**src/rtl/canvas_painter.sv**
```systemverilog
// ============================================================================
// Module      : canvas_painter
// Description : Turns cursor/paint commands into frame-buffer cell writes
//               (brush stamp or full-canvas clear) and tracks the pen position.
// Revision    : 1.0 - initial release
// ============================================================================
`default_nettype none

module canvas_painter #(
    parameter int CANVAS_W   = 160,
    parameter int CANVAS_H   = 120,
    parameter int SCALE_LOG2 = 2,
    parameter int BRUSH      = 3,
    parameter int ADDR_W     = 15
) (
    input  logic              clk,
    input  logic              reset,
    input  logic              cmd_valid,
    output logic              cmd_ready,
    input  logic [9:0]        cmd_x,
    input  logic [9:0]        cmd_y,
    input  logic [2:0]        cmd_color,
    input  logic              cmd_clear,
    output logic              wr_en,
    output logic [ADDR_W-1:0] wr_addr,
    output logic [2:0]        wr_color,
    output logic [9:0]        pen_x,
    output logic [9:0]        pen_y,
    output logic              busy
);

    localparam int                  c_cells      = CANVAS_W * CANVAS_H;
    localparam logic [ADDR_W-1:0]   c_last_addr  = ADDR_W'(c_cells - 1);
    localparam logic [2:0]          c_brush_last = 3'(BRUSH - 1);
    localparam logic signed [11:0]  c_half       = 12'(BRUSH / 2);

    typedef enum logic [1:0] {
        S_IDLE  = 2'd0,
        S_PAINT = 2'd1,
        S_CLEAR = 2'd2
    } state_t;

    state_t             r_state;
    state_t             w_state_next;
    logic [9:0]         r_ccx;
    logic [9:0]         r_ccy;
    logic [2:0]         r_color;
    logic [2:0]         r_dx;
    logic [2:0]         r_dy;
    logic [ADDR_W-1:0]  r_clr_addr;
    logic [9:0]         r_pen_x;
    logic [9:0]         r_pen_y;

    logic               w_accept;
    logic               w_last_offset;
    logic signed [11:0] w_cx;
    logic signed [11:0] w_cy;
    logic               w_in_canvas;
    logic [ADDR_W-1:0]  w_paint_addr;

    assign w_accept      = cmd_valid && (r_state == S_IDLE);
    assign w_last_offset = (r_dx == c_brush_last) && (r_dy == c_brush_last);

    // Brush cell relative to the latched centre; negative means off the left/top edge.
    assign w_cx = $signed({2'b00, r_ccx}) + $signed({9'd0, r_dx}) - c_half;
    assign w_cy = $signed({2'b00, r_ccy}) + $signed({9'd0, r_dy}) - c_half;

    assign w_in_canvas = !w_cx[11] && !w_cy[11]
                      && ($unsigned(w_cx) < 12'(CANVAS_W))
                      && ($unsigned(w_cy) < 12'(CANVAS_H));

    assign w_paint_addr = ADDR_W'($unsigned(w_cy)) * ADDR_W'(CANVAS_W)
                        + ADDR_W'($unsigned(w_cx));

    assign pen_x = r_pen_x;
    assign pen_y = r_pen_y;

    always_ff @(posedge clk or posedge reset) begin
        if (reset) begin
            r_state <= S_IDLE;
        end else begin
            r_state <= w_state_next;
        end
    end

    always_comb begin
        w_state_next = r_state;
        cmd_ready    = 1'b0;
        busy         = 1'b1;
        wr_en        = 1'b0;
        wr_addr      = '0;
        wr_color     = 3'd0;
        case (r_state)
            S_IDLE: begin
                cmd_ready = 1'b1;
                busy      = 1'b0;
                if (cmd_valid) begin
                    if (cmd_clear) begin
                        w_state_next = S_CLEAR;
                    end else if (cmd_color != 3'd0) begin
                        w_state_next = S_PAINT;
                    end
                end
            end
            S_PAINT: begin
                wr_en    = w_in_canvas;
                wr_addr  = w_in_canvas ? w_paint_addr : '0;
                wr_color = r_color;
                if (w_last_offset) begin
                    w_state_next = S_IDLE;
                end
            end
            S_CLEAR: begin
                wr_en   = 1'b1;
                wr_addr = r_clr_addr;
                if (r_clr_addr == c_last_addr) begin
                    w_state_next = S_IDLE;
                end
            end
            default: begin
                w_state_next = S_IDLE;
                busy         = 1'b0;
            end
        endcase
    end

    always_ff @(posedge clk or posedge reset) begin
        if (reset) begin
            r_ccx      <= '0;
            r_ccy      <= '0;
            r_color    <= '0;
            r_dx       <= '0;
            r_dy       <= '0;
            r_clr_addr <= '0;
            r_pen_x    <= '0;
            r_pen_y    <= '0;
        end else if (w_accept) begin
            r_dx       <= '0;
            r_dy       <= '0;
            r_clr_addr <= '0;
            if (!cmd_clear) begin
                r_pen_x <= cmd_x;
                r_pen_y <= cmd_y;
                r_ccx   <= cmd_x >> SCALE_LOG2;
                r_ccy   <= cmd_y >> SCALE_LOG2;
                r_color <= cmd_color;
            end
        end else if (r_state == S_PAINT) begin
            // Offsets advance dx-fastest and hold at the final offset.
            if (r_dx == c_brush_last) begin
                if (r_dy != c_brush_last) begin
                    r_dx <= '0;
                    r_dy <= r_dy + 3'd1;
                end
            end else begin
                r_dx <= r_dx + 3'd1;
            end
        end else if (r_state == S_CLEAR) begin
            if (r_clr_addr != c_last_addr) begin
                r_clr_addr <= r_clr_addr + 1'b1;
            end
        end
    end

endmodule

`default_nettype wire

```
**config.mk**
```make
export PLATFORM = asap7
export DESIGN_NAME = canvas_painter
export DESIGN_NICKNAME = d
export VERILOG_FILES = /design/src/rtl/canvas_painter.sv
export SDC_FILE = /design/constraint.sdc
export NUM_CORES = 1
export LEC_CHECK = 0
export BUFFER_PORTS_ARGS = -buffer_cell BUFx2_ASAP7_75t_R
export CORE_ASPECT_RATIO = 1.2
export CORE_UTILIZATION = 45
export CORNER = BC
export CTS_CLUSTER_SIZE = 10
export DETAILED_ROUTE_END_ITERATION = 12
export HOLD_SLACK_MARGIN = 12.0
export PLACE_DENSITY = 0.67
export SYNTH_ARGS = -nofsm -noshare
export SYNTH_HDL_FRONTEND = slang
export SYNTH_SLANG_ARGS = --single-unit
```
**constraint.sdc**
```tcl
# times in ps, capacitances in fF
create_clock -name clk -period 570 [get_ports clk]
set_clock_uncertainty 15 [all_clocks]
set_input_delay 28.5 -clock clk [delete_from_list [all_inputs] [get_ports clk]]
set_output_delay 28.5 -clock clk [all_outputs]
set_load 10 [all_outputs]
```
==> results of run 1 <==
metrics by stage:
stage | utilization (%) | area (sq um)
finish | 58.4 | 73.5
global route | 58.4 | 73.5
CTS | 58.1 | 73.2
detailed placement | 52.7 | 66.3
global placement | 52.7 | 66.3
floorplan | - | 60.4
routing by layer:
layer  routed length (um)  part of all wire, %  vias up  global-route usage, %
M7                      0                    0        -                      0
M1                      -                    -     1794                      -
M4                    120                  9.6       27                   2.82
M5                     30                  2.4        0                   1.95
M6                      0                    0        0                      0
M2                    459                   37     2518                   19.3
M3                    633                   51      224                   17.9
worst register-to-register path, stage by stage, from the launching register on:
cell	delay, ps
DFFASRHQNx1	70
NAND2x1	27
NOR2x1	51
NAND2x1	100
OA21x2	37
BUFx2	13
flip-flops by register name, summed over array words and instances, names as in the netlist:
name / count
pen_x: 10
pen_y: 10
r_clr_addr: 15
r_color: 3
r_dx: 3
r_dy: 3
r_state: 2
layout by cell type, fill, tap and decap left out, types with 7 or more instances in the layout:
cell | netlist | final
NAND2x1 | 26 | 26
DFFASRHQNx1 | 46 | 46
TIEHIx1 | 1 | 46
OA21x2 | 33 | 33
INVx1 | 47 | 47
FAx1 | 8 | 8
AO32x1 | 7 | 7
NOR2x1 | 18 | 18
XNOR2x2 | 33 | 33
OAI22x1 | 9 | 9
OR2x2 | 8 | 8
AND2x2 | 24 | 24
XOR2x2 | 15 | 15
BUFx3 | 1 | 13
OAI21x1 | 11 | 11
OR3x1 | 14 | 14
AO21x1 | 37 | 37
AND3x1 | 18 | 18
BUFx2 | 20 | 138
cells by family after synthesis:
| family | Yosys count | synth area share, % |
|---|---|---|
| DFF | 46 | 29.8 |
| and+or+nand+nor | 135 | 21.9 |
| other | 1 | 0.0748 |
| adders and majority gates | 10 | 3.24 |
| AOI/OAI and AO/OA | 122 | 23.6 |
| buffers and inverters | 72 | 7.08 |
| xor gates and xnor gates | 52 | 14.4 |
how the worst min path moves through the flow:
stage | from | endpoint | slack (ps) | depth (start not counted)
finish | cmd_x[0] | pen_x[0] | 16 | 5
global route | cmd_x[7] | pen_x[7] | 15 | 5
CTS | cmd_x[0] | pen_x[0] | 16 | 5
detailed placement | cmd_y[9] | pen_y[9] | 30 | 2
global placement | cmd_y[1] | pen_y[1] | 30 | 2
floorplan | cmd_x[0] | pen_x[0] | 18 | 1
timing repair:
action,CTS,global route
endpoints found under the hold margin,70,0
pin swaps,2,3
hold buffers,73,0
gates resized for setup,0,2
setup endpoints to repair,2,2
setup buffers,6,3
layout make-up:
cell class | instances | area, sq um | area share, %
Multi-Input combinational cell | 319 | 36.9 | 50.1
Sequential cell | 46 | 17.4 | 23.7
Timing Repair Buffer | 153 | 11.5 | 15.6
Tap cell | 90 | 2.62 | 3.57
Inverter | 48 | 2.16 | 2.93
Tie cell | 46 | 2.01 | 2.74
Clock buffer | 7 | 0.860 | 1.17
Clock inverter | 1 | 0.102 | 0.139
==> impl_metrics.yaml, run 1 <==
synth:
  yosys.area.top_type: "DFFASRHQNx1"
  synth_top_flop_cell: "DFFASRHQNx1"
  synth.most_common_cell: "INVx1"
  synth_common_cells: "INVx1 (47), DFFASRHQNx1 (46), AO21x1 (37)"
  synth_area_leaders: "DFFASRHQNx1 (30%), XNOR2x2 (9.1%), OA21x2 (5.8%), AO21x1 (5.5%), XOR2x2 (4.1%)"
  synth.avg_cell_area_sq_um: 0.134
  ys_warn_count: 1
  syn_inst: 438
  synth_top_area_share_pct: 29.8
  syn_area_sq_um: 58.5
  synthArstFlopShare_pct: 100
  netlist-cell-type-count: 45
  synth_seq_cells: 46
  ys_seq_area_share_pct: 29.8
sta:
  rsz0062_at_grt: "false"
  fin_ws_ps: 20.0
  timing_hold_violations_final: 0
  fin_tns_setup_ps: 0
  worstMarginPinSlew_ps: 153
  post-route-period-util_pct: 96.5
  drv_slew: 0
  hold_ws_ps: 16.4
  relSlewSlack_pct: 52.0
  fmax_ghz: 1.82
  setup_viol: 0
  period_minus_slack_ps: 550
floorplanning:
  core_sq_um: 126
  ioPinCount: 68
  die_area_sq_um: 180
  die_h_um: 14.5
  fp-row-count: 45
  die_x_um: 12.4
  initial_core_util_pct: 46.4
cts:
  root_buffer: "BUFx4"
  cts.sinks: 46
  clk_pin_slew_ps: 21
  cts_max_level: 2
  cts_made_buffers: 5
  cts_tree: "done"
  cts.path.max_buffers: 2
  clk_latency_ps: 44
finish:
  synthToLayoutAreaGrowth_pct: 25.8
  fin_nets: 654
  fillers: 714
  num_antenna_cells: 0
  instances_no_fill: 710
  drive_gt1_share_pct: 47.4
critical_path:
  crit_chain: "XNOR2x1 -> NAND2x1 -> FAx1 -> XOR2x2 -> XNOR2x2 -> XNOR2x1 -> AND2x2 -> FAx1 -> INVx1 -> FAx1 -> INVx1 -> FAx1 -> INVx1 -> FAx1 -> FAx1 -> BUFx3 -> AND2x2 -> OA211x2 -> OR3x2 -> BUFx3"
  endpoint: "wr_addr[13]"
  cp_max_fo: 4
  worstPathRequired_ps: 527
  path_class: "flip-flop to output pin"
  setup.worst_path.end_class: "output pin"
  crit_cells: 20
  crit_top_cell: "FAx1"
  r2r-end: "pen_y[7]"
  r2r_slack_ps: 243
  cp_num_buf_inv: 5
  crit_slowest_cell: "DFFASRHQNx1"
  rr_startpoint: "r_state[0]"
  crit_family: "adder cells"
  cp-start-kind: "flip-flop"
  arrival_ps: 507
  max_stage_delay_ps: 52
  cp-startpoint: "pen_y[3]"
  rr_worst_depth: 5
global_route:
  grt_max_degree: 47
  grt_pass1_wl_mm: 2.05
  gr-usage-all-layers_pct: 8.63
  gr-total-overflow: 0
  first_global_vias: 4291
place:
  place_congestion: 0.558
  dp_hpwl_um: 969
  port_buffers: 67
  dp_cells: 620
  dp_slack_ps: 7.37
routing:
  first_iter_violations: 130
  ant_nets: 0
  firstDrtPassIters: 4
  vias: 4563
  wl_per_cell_um: 1.75
  via_per_inst: 6.43
  routed_wl_mm: 1.24
  drc_errors: 0
flow_run:
  cap_violations: 0
run_status:
  status: "finished clean"
hold_path:
  hold_path_class: "primary input to flip-flop"
Power of run 1 is left out: the tool's default activity adds up to more than one toggle a clock period on the data nets, which glitch-free logic cannot reach.
==> inputs of run 2 (changes only) <==
==> constraint.sdc (replaced) <==
# times in ps, capacitances in fF
create_clock -name clk -period 695 [get_ports clk]
set_clock_uncertainty 15 [all_clocks]
set_input_delay 34.75 -clock clk [delete_from_list [all_inputs] [get_ports clk]]
set_output_delay 34.75 -clock clk [all_outputs]
set_load 10 [all_outputs]
==> run 2 against run 1 <==
Non-clock buffer count is 22 lower. Final area decreased by 2.9%. First-iteration DRC count shrank 48%. Sequential cell count unchanged. Critical path depth stayed put. Cell count down 3.2%. Register-to-register slack improved by 130 ps. Die area is the same. Core utilization is 1.7 points lower. Wire length rose by 0.72%. Worst setup slack improved by 49 ps. Sequential share of layout area is 0.71 points higher.
==> impl_metrics.yaml, run 2 (synthesis results as in run 1) <==
critical_path:
  rr_startpoint: "r_state[1]"
  setup.worst_path.end_class: "output pin"
  crit_slowest_cell: "FAx1"
  crit_top_cell: "FAx1"
  rr_worst_depth: 8
  crit_family: "adder cells"
  cp-startpoint: "r_dy[0]"
  cp-start-kind: "flip-flop"
  cp_num_buf_inv: 5
  arrival_ps: 576
  max_stage_delay_ps: 68
  crit_cells: 20
  cp_max_fo: 7
  path_class: "flip-flop to output pin"
  worstPathRequired_ps: 645
  crit_chain: "AND2x4 -> INVx1 -> NAND2x1 -> FAx1 -> XOR2x2 -> XNOR2x2 -> XNOR2x1 -> AND2x2 -> FAx1 -> INVx1 -> FAx1 -> INVx1 -> FAx1 -> INVx1 -> FAx1 -> FAx1 -> AND2x2 -> OA211x2 -> OR3x2 -> BUFx2"
floorplanning:
  core_sq_um: 126
  ioPinCount: 68
  die_area_sq_um: 180
  fp-row-count: 45
  die_x_um: 12.4
  initial_core_util_pct: 46.4
  die_h_um: 14.5
finish:
  top_register: "r_clr_addr"
  fin_nets: 632
  synthToLayoutAreaGrowth_pct: 22.1
  num_antenna_cells: 0
  final_cell_mix: "BUFx2 (130), INVx1 (47), DFFASRHQNx1 (46), TIEHIx1 (46), AO21x1 (37)"
  largest_reg_flops: 15
  drive_gt1_share_pct: 45.4
  fin_area_sq_um: 71.4
  layout_commonest_cell: "BUFx2"
cts:
  cts_tree: "done"
  ctsHoldBuffers: 57
  cts_resized: 0
  cts_max_level: 2
  root_buffer: "BUFx4"
  clk_latency_ps: 45
  cts_made_buffers: 5
  cts_setup_buffers: 0
  cts.sinks: 46
  clk_pin_slew_ps: 22
  cts.path.max_buffers: 2
hold_path:
  hold_path_class: "primary input to async pin"
sta:
  fin_ws_ps: 69.5
  post-route-period-util_pct: 90.0
  drv_slew: 0
  period_minus_slack_ps: 626
  fmax_ghz: 1.60
  timing_hold_violations_final: 0
  relSlewSlack_pct: 51.9
  worstMarginPinSlew_ps: 154
  fin_tns_setup_ps: 0
  rsz0062_at_grt: "false"
  setup_viol: 0
  hold_ws_ps: 12.6
routing:
  via_per_inst: 6.58
  ant_nets: 0
  drc_errors: 0
  wl_per_cell_um: 1.82
  routed_wl_mm: 1.25
  firstDrtPassIters: 4
  first_iter_violations: 68
  vias: 4521
place:
  dp_slack_ps: 120
  port_buffers: 67
  place_congestion: 0.560
  dpl-instance-area_sq_um: 66.1
  dp_hpwl_um: 975
flow_run:
  cap_violations: 0
run_status:
  status: "finished clean"
global_route:
  grt_max_degree: 47
  first_global_vias: 4217
  grt_pass1_wl_mm: 2.04
  gr-usage-all-layers_pct: 8.65
  gr-total-overflow: 0
==> run 2: changes by cell type in the layout (fill, tap and decap cells not counted) <==
cell / previous run / this run
INVx5: 2 / 1
BUFx6f: 2 / 0
INVx3: 0 / 1
BUFx2: 138 / 130
BUFx8: 2 / 1
BUFx3: 13 / 1
==> run 2: path summary, 6_finish.rpt <==
kind	slack [ps]	endpoint
worst min-delay path	13	r_color[0]
worst min register to register	36	r_color[2]
worst max register to register	368	r_clr_addr[7]
worst max-delay path	69	wr_addr[13]
max in group asynchronous	623	pen_y[5]
min in group clk	13	pen_y[9]
==> run 2: metrics by stage <==
stage | instances | utilization [%]
2_1_floorplan | 483 | -
3_5_place_dp | 617 | 52.4
3_3_place_gp | 617 | 52.4
6_report | 687 | 56.7
4_1_cts | 681 | 56.3
5_1_grt | 687 | 56.7
==> run 2: per-layer routing <==
metal	routed length, um	vias up	track usage [%]
M3	659	233	18.3
M6	0	0	0
M4	115	32	2.55
M2	455	2506	19.4
M1	-	1750	-
M7	0	-	0
M5	23	0	1.66
==> run 2: final cells by class <==
class	count	area [sq um]
Timing Repair Buffer	131	9.56
Tap cell	90	2.62
Clock buffer	6	0.685
Fill cell	701	54.6
Tie cell	46	2.01
Clock inverter	1	0.0729
Multi-Input combinational cell	319	36.9
Sequential cell	46	17.4
Inverter	48	2.16
==> run 2: tightest hold or removal path: cells and delay by family <==
kind / cells / cell delay, ps
buf+inv: 4 / 66
Power of run 2 is left out for the same reason.
==> inputs of run 3 (changes only) <==
==> config.mk (replaced) <==
export PLATFORM = asap7
export DESIGN_NAME = canvas_painter
export DESIGN_NICKNAME = d
export VERILOG_FILES = /design/src/rtl/canvas_painter.sv
export SDC_FILE = /design/constraint.sdc
export NUM_CORES = 1
export LEC_CHECK = 0
export CORE_ASPECT_RATIO = 1.2
export CORE_UTILIZATION = 45
export CORNER = BC
export CTS_CLUSTER_SIZE = 10
export DETAILED_ROUTE_END_ITERATION = 12
export DONT_BUFFER_PORTS = 1
export HOLD_SLACK_MARGIN = 12.0
export SYNTH_ARGS = -nofsm -noshare
export SYNTH_HDL_FRONTEND = slang
export SYNTH_SLANG_ARGS = --single-unit
==> run 3 against run 2 <==
Via count fell by 1.1%. Global-route usage hardly changed. Die area is the same. Worst setup slack improved by 4.3 ps. Core utilization decreased by 1.8 points. Fmax increased by 0.69%. Critical path depth unchanged. Non-clock buffer count fell by 33. Critical endpoint is now wr_addr[14].
==> impl_metrics.yaml, run 3 (synthesis results as in run 1) <==
finish:
  final_cell_mix: "BUFx2 (97), INVx1 (47), DFFASRHQNx1 (46), TIEHIx1 (46), AO21x1 (37)"
  top_register: "r_clr_addr"
  multiInputGateArea_sq_um: 36.9
  largest_reg_flops: 15
  instances_no_fill: 655
  layout_commonest_cell: "BUFx2"
  seqCellArea_sq_um: 17.4
  synthToLayoutAreaGrowth_pct: 18.3
  fin_nets: 599
  num_antenna_cells: 0
  drive_gt1_share_pct: 42.3
  fillers: 674
sta:
  hold_ws_ps: 12.6
  worstMarginPinSlew_ps: 160
  post-route-period-util_pct: 89.4
  relSlewSlack_pct: 50.1
  fmax_ghz: 1.61
  period_minus_slack_ps: 621
  fin_tns_setup_ps: 0
  rsz0062_at_grt: "false"
  timing_hold_violations_final: 0
  drv_slew: 0
  fin_ws_ps: 73.8
  setup_viol: 0
global_route:
  gr-usage-all-layers_pct: 8.65
  first_global_vias: 4109
  grt_pass1_wl_mm: 2.02
  gr-total-overflow: 0
  grt_max_degree: 47
floorplanning:
  fp-row-count: 45
  ioPinCount: 68
  die_h_um: 14.5
  core_sq_um: 126
  die_x_um: 12.4
  die_area_sq_um: 180
  initial_core_util_pct: 46.4
cts:
  clk_latency_ps: 46
  clk_pin_slew_ps: 21
  cts_max_level: 2
  cts.sinks: 46
  cts.path.max_buffers: 2
  cts_made_buffers: 5
  cts_tree: "done"
  root_buffer: "BUFx4"
  cts_resized: 0
critical_path:
  rr_startpoint: "r_state[0]"
  cp-start-kind: "flip-flop"
  worstPathRequired_ps: 645
  arrival_ps: 571
  path_class: "flip-flop to output pin"
  cp-startpoint: "r_dy[0]"
  setup.worst_path.end_class: "output pin"
  cp_max_fo: 7
routing:
  wl_per_cell_um: 1.93
  routed_wl_mm: 1.27
  vias: 4473
  first_iter_violations: 71
  firstDrtPassIters: 4
  drc_errors: 0
  ant_nets: 0
  via_per_inst: 6.83
place:
  dp_slack_ps: 123
  dp_hpwl_um: 936
  port_buffers: 0
  dp_cells: 550
  place_congestion: 0.539
run_status:
  status: "finished clean"
flow_run:
  cap_violations: 0
hold_path:
  hold_path_class: "primary input to async pin"
==> run 3: cell types whose count changed in the layout (fill, tap and decap cells not counted) <==
cell / delta
BUFx2: -33
BUFx12: +1
BUFx8: -1
INVx5: +1
==> run 3: layout make-up <==
class                   instances  share of cell area (%)
inverters                      48                    3.12
flip-flops and latches         46                    25.2
clock buffers                   6                    1.08
clock inverters                 2                   0.253
repair buffers                 98                    10.3
multi-input cells             319                    53.3
tie cells                      46                    2.91
well taps                      90                    3.79
==> run 3: critical path, cell delays in order (launching register included) <==
cell,delay (ps)
DFFASRHQNx1,65
AND2x4,27
INVx1,8
NAND2x1,10
FAx1,35
XOR2x2,35
XNOR2x2,31
XNOR2x1,21
AND2x2,19
FAx1,15
INVx1,12
FAx1,16
INVx1,12
FAx1,17
INVx1,13
FAx1,25
FAx1,67
NAND2x1,25
OAI21x1,9
AO21x1,16
AO32x1,45
==> run 3: final timing paths <==
check | to | slack, ps | cells past startpoint
min in group clk | pen_y[9] | 14 | 4
min reg2reg | r_clr_addr[0] | 38 | 2
max reg2reg | r_clr_addr[7] | 344 | 8
max in group asynchronous | pen_y[5] | 624 | 4
max | wr_addr[14] | 74 | 20
min | r_color[0] | 13 | 4
==> run 3: stage by stage <==
step                      util (%)  cell area, sq um
after floorplan                  -              60.4
after global placement        48.6              61.2
after detailed placement      48.6              61.2
after CTS                     54.8              69.0
after global routing          54.9              69.2
final                         54.9              69.2
==> run 3: routing by layer <==
layer	GRT usage, %	wire length, um
M7	0	0
M6	0	0
M5	1.97	34
M4	2.96	128
M3	17.9	642
M2	19.2	460
==> run 3: timing repair <==
action | in CTS | in global routing
endpoints found under the hold margin | 79 | 2
setup buffers | 0 | 0
hold buffers | 95 | 2
Power of run 3 is left out for the same reason.
